==> src/rtl/div_pkg.sv <==
// rtl/div_pkg.sv - shared widths, FSM states and constants for the restoring divider
package div_pkg;
  localparam int DW = 8;
  localparam int VW = 4;
  localparam int CW = $clog2(DW);
  localparam logic [DW-1:0] DBZ_QUOT = {DW{1'b1}};

  typedef enum logic [1:0] {
    IDLE = 2'd0,
    CALC = 2'd1,
    DONE = 2'd2
  } state_t;
endpackage

==> src/rtl/div_trial_sub.sv <==
// rtl/div_trial_sub.sv - one restoring trial subtraction: next partial remainder and quotient bit
module div_trial_sub #(
  parameter int VW = 4
) (
  input  logic [VW:0]   r_shift,
  input  logic [VW-1:0] divisor,
  output logic [VW:0]   r_next,
  output logic          q_bit
);
  logic [VW:0] diff;

  assign diff   = r_shift - {1'b0, divisor};
  assign q_bit  = ~diff[VW];
  assign r_next = diff[VW] ? r_shift : diff;
endmodule

==> src/rtl/seq_restoring_divider.sv <==
// rtl/seq_restoring_divider.sv - sequential unsigned restoring divider, one quotient bit per clock
// Optional DIV_SELFCHECK_EN adds chk_err, a registered q*d+r==dividend and r<d check pulsed with done.
module seq_restoring_divider
  import div_pkg::*;
#(
  parameter int DW = div_pkg::DW,
  parameter int VW = div_pkg::VW
) (
  input  logic          clk,
  input  logic          rst,
  input  logic          start,
  input  logic [DW-1:0] dividend,
  input  logic [VW-1:0] divisor,
  output logic          busy,
  output logic          done,
  output logic [DW-1:0] quotient,
  output logic [VW-1:0] remainder,
  output logic          div_by_zero
`ifdef DIV_SELFCHECK_EN
  ,
  output logic          chk_err
`endif
);
  localparam int CNT_W = $clog2(DW);

  state_t             state_q, state_d;
  logic [CNT_W-1:0]   cnt_q, cnt_d;
  logic [DW-1:0]      dvd_q, dvd_d;
  logic [VW-1:0]      dvs_q, dvs_d;
  logic [VW:0]        rem_q, rem_d;
  logic [DW-1:0]      quo_q, quo_d;
  logic [DW-1:0]      quotient_q, quotient_d;
  logic [VW-1:0]      remainder_q, remainder_d;
  logic               dbz_q, dbz_d;
  logic               busy_q, busy_d;
  logic               done_q, done_d;
  logic [VW:0]        r_shift, r_next;
  logic               q_bit;

  div_trial_sub #(.VW(VW)) u_trial (
    .r_shift (r_shift),
    .divisor (dvs_q),
    .r_next  (r_next),
    .q_bit   (q_bit)
  );

`ifdef DIV_SELFCHECK_EN
  logic [DW-1:0]    dvd_lat_q, dvd_lat_d;
  logic             chk_err_q, chk_err_d;
  logic [DW+VW-1:0] recon;
`endif

  always_comb begin
    state_d     = state_q;
    cnt_d       = cnt_q;
    dvd_d       = dvd_q;
    dvs_d       = dvs_q;
    rem_d       = rem_q;
    quo_d       = quo_q;
    quotient_d  = quotient_q;
    remainder_d = remainder_q;
    dbz_d       = dbz_q;
    r_shift     = {rem_q[VW-1:0], dvd_q[DW-1]};
`ifdef DIV_SELFCHECK_EN
    dvd_lat_d   = dvd_lat_q;
`endif
    case (state_q)
      IDLE: begin
        if (start) begin
          dvd_d = dividend;
          dvs_d = divisor;
`ifdef DIV_SELFCHECK_EN
          dvd_lat_d = dividend;
`endif
          if (divisor == '0) begin
            state_d     = DONE;
            quotient_d  = {DW{1'b1}};
            remainder_d = '0;
            dbz_d       = 1'b1;
          end else begin
            state_d     = CALC;
            cnt_d       = CNT_W'(DW - 1);
            quo_d       = '0;
            rem_d       = '0;
            quotient_d  = '0;
            remainder_d = '0;
            dbz_d       = 1'b0;
          end
        end
      end
      CALC: begin
        rem_d = r_next;
        dvd_d = {dvd_q[DW-2:0], 1'b0};
        quo_d = {quo_q[DW-2:0], q_bit};
        if (cnt_q == '0) begin
          state_d     = DONE;
          quotient_d  = {quo_q[DW-2:0], q_bit};
          remainder_d = r_next[VW-1:0];
        end else begin
          cnt_d = cnt_q - CNT_W'(1);
        end
      end
      DONE:    state_d = IDLE;
      default: state_d = IDLE;
    endcase
    busy_d = (state_d == CALC);
    done_d = (state_d == DONE);
  end

`ifdef DIV_SELFCHECK_EN
  // Checked on the same edge that loads the final result, so chk_err lines up with done.
  always_comb begin
    recon     = {{VW{1'b0}}, quotient_d} * {{DW{1'b0}}, dvs_q} + {{DW{1'b0}}, remainder_d};
    chk_err_d = 1'b0;
    if (state_q == CALC && state_d == DONE) begin
      chk_err_d = (recon != {{VW{1'b0}}, dvd_lat_q}) || (remainder_d >= dvs_q);
    end
  end
`endif

  always_ff @(posedge clk) begin
    if (rst) begin
      state_q     <= IDLE;
      cnt_q       <= '0;
      dvd_q       <= '0;
      dvs_q       <= '0;
      rem_q       <= '0;
      quo_q       <= '0;
      quotient_q  <= '0;
      remainder_q <= '0;
      dbz_q       <= 1'b0;
      busy_q      <= 1'b0;
      done_q      <= 1'b0;
`ifdef DIV_SELFCHECK_EN
      dvd_lat_q   <= '0;
      chk_err_q   <= 1'b0;
`endif
    end else begin
      state_q     <= state_d;
      cnt_q       <= cnt_d;
      dvd_q       <= dvd_d;
      dvs_q       <= dvs_d;
      rem_q       <= rem_d;
      quo_q       <= quo_d;
      quotient_q  <= quotient_d;
      remainder_q <= remainder_d;
      dbz_q       <= dbz_d;
      busy_q      <= busy_d;
      done_q      <= done_d;
`ifdef DIV_SELFCHECK_EN
      dvd_lat_q   <= dvd_lat_d;
      chk_err_q   <= chk_err_d;
`endif
    end
  end

  assign busy        = busy_q;
  assign done        = done_q;
  assign quotient    = quotient_q;
  assign remainder   = remainder_q;
  assign div_by_zero = dbz_q;
`ifdef DIV_SELFCHECK_EN
  assign chk_err     = chk_err_q;
`endif
endmodule

==> config.mk <==
export PLATFORM = asap7
export DESIGN_NAME = seq_restoring_divider
export DESIGN_NICKNAME = d
export VERILOG_FILES = /design/src/rtl/div_pkg.sv /design/src/rtl/div_trial_sub.sv /design/src/rtl/seq_restoring_divider.sv
export SDC_FILE = /design/constraint.sdc
export NUM_CORES = 1
export LEC_CHECK = 0
export ABC_AREA = 1
export BUFFER_PORTS_ARGS = -buffer_cell BUFx2_ASAP7_75t_R
export CORE_ASPECT_RATIO = 1.25
export CORE_MARGIN = 1.5
export CORE_UTILIZATION = 58
export CORNER = WC
export DETAILED_ROUTE_END_ITERATION = 10
export PLACE_DENSITY_LB_ADDON = 0.1
export SETUP_SLACK_MARGIN = 15.0
export SYNTH_ARGS = -nofsm -noshare
export SYNTH_HDL_FRONTEND = slang
export SYNTH_SLANG_ARGS = --single-unit
==> constraint.sdc <==
# times in ps, capacitances in fF
create_clock -name clk -period 730 [get_ports clk]
set_clock_uncertainty 10 [all_clocks]
set_input_delay 73 -clock clk [delete_from_list [all_inputs] [get_ports clk]]
set_output_delay 73 -clock clk [all_outputs]
set_load 1 [all_outputs]
==> results of run 1 <==
-- per-stage QoR --
stage	worst slack [ps]	utilization (%)	instance area [µm²]	cells	power, mW
2_1_floorplan	279.2	-	30.38	235	0.1042
3_3_place_gp	246.9	65.63	33.02	311	0.1089
3_5_place_dp	239.9	65.63	33.02	311	0.1092
4_1_cts	228.4	68.04	34.23	319	0.1501
5_1_grt	212.5	68.04	34.23	319	0.1542
6_report	228.7	68.04	34.23	319	0.1491
-- registers in the layout (all words and copies together) (netlist names) --
name and count:
dvd_q 8, quotient 8, quo_q 7, div_by_zero 1
rem_q 4, cnt_q 3, state_q 1, done 1
dvs_q 4, remainder 4
-- worst max-delay path by stage --
stage | end | depth (start not counted) | slack (ps)
detailed placement | quo_q[6] | 7 | 240
global route | cnt_q[2] | 7 | 212
floorplan | remainder[1] | 11 | 279
finish | quo_q[6] | 7 | 229
CTS | quo_q[6] | 7 | 228
global placement | quo_q[6] | 7 | 247
-- critical path, stage by stage, from the launching register on --
cell and delay [ps]:
DFFHQNx1_ASAP7_75t_R 130, INVx5_ASAP7_75t_R 29, AO21x1_ASAP7_75t_R 90, INVx4_ASAP7_75t_R 39, OAI21x1_ASAP7_75t_R 57, INVx1_ASAP7_75t_R 54, OR2x2_ASAP7_75t_R 49, AOI21x1_ASAP7_75t_R 17
-- cell families (layout without fill, tap and decap cells) --
logic type / count (synthesis) / after routing / share of synthesized area (%)
adder cells (fa/ha/maj): 2 / 2 / 1.344
AO/OA/AOI/OAI: 69 / 69 / 26.73
AND/OR/NAND/NOR: 70 / 70 / 21.21
flip-flops: 41 / 41 / 39.35
buffers and inverters: 50 / 76 / 9.789
XOR/XNOR: 3 / 3 / 1.583
-- power breakdown --
part / internal, mW / switching (mW) / total (mW)
Clock: 0.0252 / 0.0172 / 0.0424
Combinational: 0.0182 / 0.0230 / 0.0415
Sequential: 0.0607 / 0.00438 / 0.0652
-- final cells by class --
cell class | instances | area, µm² | share of cell area (%)
clock buffer | 8 | 1.210 | 3.535
timing repair buffer | 29 | 2.114 | 6.175
tap | 58 | 1.691 | 4.940
sequential | 41 | 11.96 | 34.92
multi-input combinational | 144 | 15.45 | 45.14
inverter | 39 | 1.808 | 5.281
-- layer usage --
layer  vias to the layer above  share of wire (%)  routed length (µm)  track usage, %
M4                          14                7.0                  33           2.239
M1                         811                  -                   -               -
M5                           0                2.5                  12           1.870
M3                          65                 48                 226           11.69
M7                           -                  0                   0               0
M2                        1025                 42                 200           12.80
M6                           0                  0                   0               0
-- layout by cell type, fill, tap and decap left out, drive strengths merged --
cell type	Yosys	final
NOR2	9	9
AOI21	23	23
AO22	1	1
AND2	8	8
OA211	3	3
OR3	7	7
FA	2	2
AOI221	8	8
AND3	13	13
INV	39	39
BUF	11	37
DFFHQN	41	41
XNOR2	2	2
OA21	12	12
OAI21	6	6
OR2	1	1
AO21	16	16
OR4	1	1
XOR2	1	1
NAND2	31	31
==> metrics.md, run 1 <==
| Metric | Value |
|---|---|
| Most frequent cells after synthesis | `DFFHQNx1_ASAP7_75t_R (41), INVx1_ASAP7_75t_R (37), NAND2x1_ASAP7_75t_R (31), AOI21x1_ASAP7_75t_R (23), AO21x1_ASAP7_75t_R (16)` |
| Via density | `6.003` |
| Number of violations reported at the end of detailed-routing iteration 0 | `39` |
| Worst ir drop on vdd | `0.001582 V` |
| Area growth syn-to-layout | `12.67%` |
| Max clock buf depth | `2` |
| Most used standard cell by instance count after synthesis | `DFFHQNx1_ASAP7_75t_R` |
| Top achievable clock speed | `~2000 MHz` |
| Final total negative setup slack | `0 ps` |
| Clock root buffer | `BUFx2_ASAP7_75t_R` |
| Via count of the first global-routing pass | `1,890` |
| Outcome | `complete, no violations` |
| Max-slew violation total from the final report | `0` |
| Width of the chip | `9.473 µm` |
| Post-synthesis register bit count | `41` |
| Standard-cell rows | `29` |
| Category of the worst setup path launch point | `flip-flop` |
| Crit path time final | `between 500 and 600 ps` |
| Residual overflow from global routing | `0` |
| Vias after detailed routing | `1,915` |
| Core region area | `50.32 µm²` |
| Unrepaired setup endpoints after global routing | `false` |
| R2R cell count | `7` |
| Layout Nets | `~280` |
| Filler Cells Inserted | `288` |
| Worst hold slack after final layout | `9.280 ps` |
| Hold path start | `divisor[0]` |
| TritonCTS clock tree | `built` |
| Arrival time at the worst endpoint | `between 500 and 600 ps` |
| Number of gates given a new drive strength after cts | `0` |
| Async SR Flop Fraction | `0%` |
| Worst max-slew margin expressed relative to the limit | `33.10%` |
| Number of antenna diodes | `0` |
| Clock buffers created by TritonCTS | `5` |
| Standby leakage power | `between 300 and 400 nW` |
| Effective utilization at floorplan | `about three fifths` |
| Global-route usage over all layers | `5.883%` |
| PwrDens | `between 4000 and 5000 nW/µm²` |
| Post-synthesis sequential area ratio | `39.35%` |
| Total wire length | `473 µm` |
| Post-synth design cell area | `30.39 µm²` |
| Clock input transition at the sequential cells of the worst setup and hold paths | `59 ps` |
| Post-CTS setup-driven buffer insertion count | `0` |
| Post-cts hold buffer count | `0` |
| Average detailed-routed wire length per instance | `between 1 and 1.5 µm` |
| Number of endpoints with negative hold slack in the final report | `0` |
| Top Ports | `30` |
| Quantity of I/O buffers inserted on ports | `29` |
| Total clock sinks | `41` |
| Req. time, crit path | `777 ps` |
| Count of different cell masters after synthesis | `28` |
| First-pass detailed-route iteration total | `4` |
| Number of synthesis warnings | `1` |
| Transition at the pin with the smallest max-transition slack | `~210 ps` |
| Top cell type's share of synthesized area | `39.35%` |
| Fraction of layout instances using a drive strength above 1 | `28.35%` |
| Type of element capturing the critical path | `flip-flop` |
| Synth Flop Type | `DFFHQNx1_ASAP7_75t_R` |
| Most area-hungry cell type in the Yosys netlist | `DFFHQNx1_ASAP7_75t_R` |
| Worst hold path type | `in2reg` |
| RR Startpoint | `done` |
| Capturing point of the worst reg2reg path | `quo_q[6]` |
| Critical path start-end classification | `reg2reg` |
| Largest net degree at the start of global routing | `24` |
| Die boundary height | `11.09 µm` |
| Dpl hpwl | `approximately 370 µm` |
| Number of failing setup endpoints in the final timing report | `0` |
| Post-synthesis area per instance | `0.1293 µm²` |
| Count of cells along the worst hold path | `2` |
| Final clock period utilization by the worst path | `approximately two thirds` |
| Remaining routing DRC violations | `0` |
| Number of antenna-violating nets in the routed design | `0` |
| Number of standard cells after synthesis | `235` |
| Max-cap violations | `0` |
| Cell types occupying the most area after synthesis | `DFFHQNx1_ASAP7_75t_R (39%), NAND2x1_ASAP7_75t_R (8.9%), AOI21x1_ASAP7_75t_R (8.8%)` |
| Worst-path fanout max | `12` |
| Insertion delay to the later sink of the worst-skew pair | `81 ps` |
| First-pass GRT wire length | `807 µm` |
| H-tree Lvls | `2` |
| Die area | `105.1 µm²` |
| Endpoint, Worst Hold | `dvs_q[0]` |
| Number of nets in the synthesized netlist | `approximately 250` |
| FF-to-FF setup slack | `about 230 ps` |
| Critical Path Source | `done` |
| Placer's final routability congestion estimate | `0.5029` |
No activity file was read; power rests on OpenSTA's default activity.
==> run 2: changes to the inputs <==
- CORE_UTILIZATION: 58 -> 52
- clock period: 730 -> 450 ps (I/O delays scaled with it)
==> metrics.md, run 2 (synthesis gave the netlist of run 1 again) <==
| Metric | Value |
|---|---|
| Placer's final routability congestion estimate | `about 0.51` |
| Standby leakage power | `391.0 nW` |
| Number of violations reported at the end of detailed-routing iteration 0 | `15` |
| Most common cell after layout, fill and taps aside | `BUFx2_ASAP7_75t_R` |
| Number of failing setup endpoints in the final timing report | `0` |
| Clock buffers created by TritonCTS | `5` |
| Crit path time final | `447.4 ps` |
| Number of antenna-violating nets in the routed design | `0` |
| H-tree Lvls | `2` |
| Worst hold path type | `in2reg` |
| Effective utilization at floorplan | `approximately 53%` |
| Clock root buffer | `BUFx2_ASAP7_75t_R` |
| Area growth syn-to-layout | `17.27%` |
| Comb pwr share | `33.1%` |
| R2R cell count | `11` |
| Top achievable clock speed | `2235 MHz` |
| Category of the worst setup path launch point | `flip-flop` |
| Largest net degree at the start of global routing | `23` |
| Via count of the first global-routing pass | `1,950` |
| Unrepaired setup endpoints after global routing | `true` |
| Clock network fraction of total power | `19.1%` |
| Worst path most repeated cell | `NAND2x1_ASAP7_75t_R` |
| Number of endpoints with negative hold slack in the final report | `0` |
| Fraction of layout instances using a drive strength above 1 | `34.86%` |
| Top Ports | `30` |
| First-pass GRT wire length | `858 µm` |
| Reg power frac | `47.8%` |
| Transition at the pin with the smallest max-transition slack | `187.1 ps` |
| Reported net switching power | `0.07305 mW` |
| Endpoint, Worst Hold | `dvd_q[0]` |
| Via density | `5.723` |
| Die area | `113.6 µm²` |
| Global-route usage over all layers | `5.714%` |
| Final total negative setup slack | `0 ps` |
| Filler Cells Inserted | `308` |
| Worst max-slew margin expressed relative to the limit | `41.53%` |
| Remaining routing DRC violations | `0` |
| Total wire length | `498 µm` |
| Vias after detailed routing | `1,980` |
| Arrival time at the worst endpoint | `494 ps` |
| Internal Dissipation | `0.1464 mW` |
| Capturing point of the worst reg2reg path | `rem_q[1]` |
| Total clock sinks | `41` |
| Worst-path fanout max | `3` |
| Core region area | `56.95 µm²` |
| Commonest cells after routing, fill and taps aside | `BUFx2_ASAP7_75t_R (57), DFFHQNx1_ASAP7_75t_R (41), INVx1_ASAP7_75t_R (37)` |
| Req. time, crit path | `~500 ps` |
| Clock input transition at the sequential cells of the worst setup and hold paths | `roughly 58 ps` |
| PwrDens | `6170 nW/µm²` |
| Die boundary height | `about 12 µm` |
| Maximum cell stage delay along the critical path | `92 ps` |
| Insertion delay to the later sink of the worst-skew pair | `80 ps` |
| CP bufs+invs | `2` |
| Final clock period utilization by the worst path | `approximately 99%` |
| TritonCTS clock tree | `built` |
| Max-slew violation total from the final report | `0` |
| Residual overflow from global routing | `0` |
| Critical Path Source | `dvs_q[0]` |
| First-pass detailed-route iteration total | `3` |
| Type of element capturing the critical path | `flip-flop` |
| Number of antenna diodes | `0` |
| RR Startpoint | `dvs_q[0]` |
| Max clock buf depth | `2` |
| Crit path max-delay family | `flip-flops` |
| Average detailed-routed wire length per instance | `1.439 µm` |
| Critical path start-end classification | `reg2reg` |
| Quantity of I/O buffers inserted on ports | `29` |
| Standard-cell rows | `31` |
| Dpl hpwl | `381.1 µm` |
| Cells along the critical path | `INVx1, NAND2x1, FAx1, INVx1, NAND2x1, NAND2x1, OAI21x1, XOR2x2, AOI21x1, NAND2x1, AOI21x1` |
| Width of the chip | `9.837 µm` |
| Hold path start | `dividend[0]` |
| Crit path max-delay cell type | `DFFHQNx1_ASAP7_75t_R` |
| FF-to-FF setup slack | `around 2.6 ps` |
| Max-cap violations | `0` |
| Layout Nets | `300` |
| Outcome | `complete, no violations` |
| Total Power Consumption | `approximately 0.22 mW` |
| Share of total power consumed by net switching | `33.22%` |
| Worst ir drop on vdd | `0.001595 V` |
| Count of cells along the worst hold path | `3` |
==> run 2: cell count changes in the layout (fill, tap and decap cells not counted), sizes merged <==
cell,delta
BUF,+22
INV,+1
==> run 2: final cells by class <==
class	count	area, µm²	share of cell area [%]
inverters	39	1.808	5.074
repair buffers	52	3.864	10.84
multi-input cells	144	15.57	43.70
well taps	62	1.808	5.074
flip-flops and latches	41	11.96	33.55
clock inverters	1	0.07290	0.2046
clock buffers	7	0.5540	1.555
==> run 2: layer usage <==
layer | wire length [µm] | share of wire, % | vias up | GRT usage [%]
M4 | 35 | 7.0 | 12 | 2.004
M2 | 213 | 43 | 1044 | 12.39
M5 | 10 | 2.0 | 0 | 1.482
M6 | 0 | 0 | 0 | 0
M7 | 0 | 0 | - | 0
M1 | - | - | 857 | -
M3 | 238 | 48 | 67 | 11.81
==> run 2: worst reg2reg max path: stages (launching register included) <==
cell and delay, ps:
DFFHQNx1_ASAP7_75t_R 92, INVx1_ASAP7_75t_R 27, NAND2x1_ASAP7_75t_R 21, FAx1_ASAP7_75t_R 39, INVx1_ASAP7_75t_R 30, NAND2x1_ASAP7_75t_R 27, NAND2x1_ASAP7_75t_R 20, OAI21x1_ASAP7_75t_R 39
XOR2x2_ASAP7_75t_R 53, AOI21x1_ASAP7_75t_R 20, NAND2x1_ASAP7_75t_R 25, AOI21x1_ASAP7_75t_R 21
==> run 2: what timing repair did <==
item / 4_1_cts / 5_1_grt
setup buffers: 2 / 0
resized for setup: 2 / 0
endpoints found under the hold margin: 11 / 0
hold buffers: 11 / 0
setup endpoints to repair: 10 / 10
pin swaps: 5 / 0
==> run 2: power by group through the flow <==
stage	Combinational [mW]	Clock [mW]	Sequential, mW
after global placement	0.0707	0	0.109
after CTS	0.0738	0.0424	0.105
after global routing	0.0777	0.0449	0.106
final	0.0727	0.0419	0.105
after detailed placement	0.0710	0	0.109
after floorplan	0.0603	0	0.109
==> run 2: how the worst max path moves through the flow <==
stage | to | slack (ps) | cells after the start
after floorplan | remainder[1] | 2 | 11
after global placement | rem_q[1] | 12 | 11
after detailed placement | rem_q[1] | 2 | 11
after CTS | rem_q[1] | -2 | 11
after global routing | rem_q[1] | -18 | 11
final | rem_q[1] | 3 | 11
==> run 2: through the flow <==
| step | hold slack [ps] | cells | setup WS [ps] | util, % | cell area [µm²] |
|---|---|---|---|---|---|
| after floorplan | 52.14 | 235 | 1.557 | - | 30.38 |
| final | 4.138 | 346 | 2.573 | 62.57 | 35.63 |
| after global placement | 76.23 | 325 | 11.84 | 59.60 | 33.94 |
| after CTS | 2.897 | 346 | -1.596 | 62.57 | 35.63 |
| after detailed placement | 78.15 | 325 | 2.284 | 59.60 | 33.94 |
| after global routing | 0.5671 | 346 | -18.01 | 62.57 | 35.63 |
==> run 3: changes to the inputs <==
- CORE_MARGIN: 1.5 -> 2
- CORE_UTILIZATION: 52 -> 53
- MAX_ROUTING_LAYER: default -> M5
- SYNTH_HIERARCHICAL: default -> 1
- SYNTH_MINIMUM_KEEP_SIZE: default -> 0
==> metrics.md, run 3 <==
| Metric | Value |
|---|---|
| Largest net degree at the start of global routing | `33` |
| Placer's final routability congestion estimate | `approximately 0.54` |
| Via density | `5.351` |
| Clock root buffer | `BUFx2_ASAP7_75t_R` |
| Total wire length | `496 µm` |
| Worst-case setup margin in the final layout | `-56.00 ps` |
| Vias after detailed routing | `2,103` |
| Post-synth design cell area | `roughly 33 µm²` |
| Maximum cell stage delay along the critical path | `90 ps` |
| Worst hold path type | `in2reg` |
| PwrDens | `5486 nW/µm²` |
| Fin cells | `393` |
| Area share of xor/xnor cells in the synthesized design | `1.452%` |
| Clock input transition at the sequential cells of the worst setup and hold paths | `slightly below 60 ps` |
| Dpl hpwl | `387.5 µm` |
| Die area | `142.2 µm²` |
| Final std cell area, no fill | `39.50 µm²` |
| Crit path max-delay cell type | `DFFHQNx1_ASAP7_75t_R` |
| H-tree Lvls | `2` |
| Global-route usage over all layers | `about 6.1%` |
| Top achievable clock speed | `slightly below 2000 MHz` |
| Most frequent cells after synthesis | `INVx1_ASAP7_75t_R (47), NAND2x1_ASAP7_75t_R (43), DFFHQNx1_ASAP7_75t_R (41), NOR2x1_ASAP7_75t_R (31)` |
| Final total negative setup slack | `-478.6 ps` |
| Core region area | `between 60 and 70 µm²` |
| Width of the chip | `11.07 µm` |
| Post-synthesis register bit count | `41` |
| Post-synthesis area per instance | `0.1218 µm²` |
| Commonest cells after routing, fill and taps aside | `BUFx2_ASAP7_75t_R (60), INVx1_ASAP7_75t_R (46), NAND2x1_ASAP7_75t_R (41), DFFHQNx1_ASAP7_75t_R (41), NOR2x1_ASAP7_75t_R (30)` |
| Most area-hungry cell type in the Yosys netlist | `DFFHQNx1_ASAP7_75t_R` |
| Synth Flop Type | `DFFHQNx1_ASAP7_75t_R` |
| First-pass detailed-route iteration total | `2` |
| Standard-cell rows | `32` |
| Number of endpoints with negative hold slack in the final report | `0` |
| Final clock period utilization by the worst path | `112.4%` |
| Max clock buf depth | `2` |
| Insertion delay to the later sink of the worst-skew pair | `80 ps` |
| Post-layout utilization of the core | `between 60% and 70%` |
| Worst-path fanout max | `5` |
| Violations in the final reports | `setup timing` |
| Worst hold slack after final layout | `4.250 ps` |
| Critical path start-end classification | `reg2reg` |
| Fraction of layout instances using a drive strength above 1 | `between 20% and 30%` |
| Number of antenna-violating nets in the routed design | `0` |
| Post-placement cell area | `37.89 µm²` |
| Count of different cell masters after synthesis | `21` |
| Post-synthesis sequential area ratio | `36.08%` |
| Unrepaired setup endpoints after global routing | `true` |
| Worst max-slew margin expressed relative to the limit | `31.02%` |
| Cell types occupying the most area after synthesis | `DFFHQNx1_ASAP7_75t_R (36%), NAND2x1_ASAP7_75t_R (11%), AOI21x1_ASAP7_75t_R (9.9%)` |
| Worst path most repeated cell | `NOR2x1_ASAP7_75t_R` |
| Category of the worst setup path launch point | `flip-flop` |
| Cell Count Post-Placement | `372` |
| Arrival time at the worst endpoint | `555 ps` |
| Via count of the first global-routing pass | `2,068` |
| Worst setup slack before clock tree synthesis | `-54.67 ps` |
| Number of violations reported at the end of detailed-routing iteration 0 | `58` |
| Total clock sinks | `41` |
| Max-slew violation total from the final report | `0` |
| TritonCTS clock tree | `built` |
| Most common cell after layout, fill and taps aside | `BUFx2_ASAP7_75t_R` |
| Number of synthesis warnings | `33` |
| Total Power Consumption | `0.2167 mW` |
| Standby leakage power | `435.6 nW` |
| Effective utilization at floorplan | `54.64%` |
| Outcome | `finished, violations left` |
| Transition at the pin with the smallest max-transition slack | `220.7 ps` |
| Quantity of I/O buffers inserted on ports | `29` |
| Req. time, crit path | `499 ps` |
| Arithmetic-cell share of the synthesized area counting full adders, half adders and majority gates | `1.232%` |
| Layout Nets | `345` |
| Crit path time final | `506.0 ps` |
| Most used standard cell by instance count after synthesis | `INVx1_ASAP7_75t_R` |
| Type of element capturing the critical path | `flip-flop` |
| Average detailed-routed wire length per instance | `~1.3 µm` |
| Clock buffers created by TritonCTS | `5` |
| Die boundary height | `12.84 µm` |
| Top cell type's share of synthesized area | `a little over a third` |
| Cells along the critical path | `INVx1, INVx1, NOR2x1, FAx1, INVx1, NAND2x1, NAND2x1, OAI21x1, NOR2x2, NOR2x1, NAND2x1, OAI21x1, NOR2x1, NOR2x1` |
| Number of antenna diodes | `0` |
| Max-cap violations | `0` |
| Complex-gate fraction of the synthesized area | `25.74%` |
| Residual overflow from global routing | `0` |
| Worst ir drop on vdd | `between 0.001 and 0.0015 V` |
| Area fraction in and, or, nand and nor cells after synthesis | `25.16%` |
| Remaining routing DRC violations | `0` |
| First-pass GRT wire length | `approximately 900 µm` |
| Top Ports | `30` |
| Number of standard cells after synthesis | `272` |
| Number of nets in the synthesized netlist | `a little under 300` |
| Main combinational cell family by area after synthesis | `compound AO/OA/AOI/OAI gates` |
| Area growth syn-to-layout | `19.18%` |
| Number of failing setup endpoints in the final timing report | `10` |
| Async SR Flop Fraction | `0%` |
## run 3: changes by cell type after synthesis, moves of 4 or more
cell                  previous run  this run
AND3x2_ASAP7_75t_R               5         0
AOI22x1_ASAP7_75t_R              0        10
OA21x2_ASAP7_75t_R              12         1
AND3x1_ASAP7_75t_R               7         1
NOR2x1_ASAP7_75t_R               7        31
AOI221x1_ASAP7_75t_R             8         0
INVx2_ASAP7_75t_R                0         4
AOI21x1_ASAP7_75t_R             23        28
INVx1_ASAP7_75t_R               37        47
AO21x1_ASAP7_75t_R              16         5
NAND3x1_ASAP7_75t_R              0         6
OAI21x1_ASAP7_75t_R              6        28
OR3x1_ASAP7_75t_R                7         0
NAND2x1_ASAP7_75t_R             31        43
## run 3: worst paths after layout
| check | from | end | slack [ps] | cells after the start |
|---|---|---|---|---|
| worst min register to register | dvs_q[3] | dvs_q[3] | 67 | 1 |
| worst max-delay path | dvs_q[0] | quotient[0] | -56 | 14 |
| worst max register to register | dvs_q[0] | quotient[0] | -56 | 14 |
| worst min-delay path | dividend[0] | dvd_q[0] | 4 | 4 |
## run 3: layout make-up
class,count,area (µm²)
multi-input cells,166,17.93
repair buffers,60,4.578
clock buffers,7,0.5540
clock inverters,1,0.07290
flip-flops and latches,41,11.96
well taps,64,1.866
inverters,54,2.537
fillers,370,21.16
## run 3: repair_timing
action                     4_1_cts  5_1_grt
cloned                           0        0
pin swaps                        5        1
gates resized for setup          2        0
setup buffers                    0        1
hold endpoints to repair        12        0
hold buffers                    12        0
setup endpoints to repair       10       10
## run 3: routing by layer
layer	track usage [%]	wire (µm)	vias up	share of wire (%)
M1	-	-	947	-
M2	9.240	190	1093	38
M3	9.765	252	47	51
M4	2.388	39	16	7.9
M5	1.267	13	0	2.6
M6	-	0	0	0
M7	-	0	-	0
## run 3: report_power, final
group | total, mW | internal (mW) | leakage, nW | switching (mW)
combinational | 0.0755 | 0.0306 | 317 | 0.0446
sequential | 0.0997 | 0.0958 | 110 | 0.00379
clock | 0.0415 | 0.0145 | 8.60 | 0.0270
## run 3: critical path, delay by kind of cell, from the launching register on
family	cells	cell delay (ps)
flops	1	90
compound gates	2	57
buf+inv	3	80
simple gates	8	194
fa+ha+maj	1	54
## run 3: kinds of logic after synthesis
group / Yosys count
compound gates: 72
flops: 41
buf+inv: 65
xor+xnor: 3
simple gates: 89
fa+ha+maj: 2
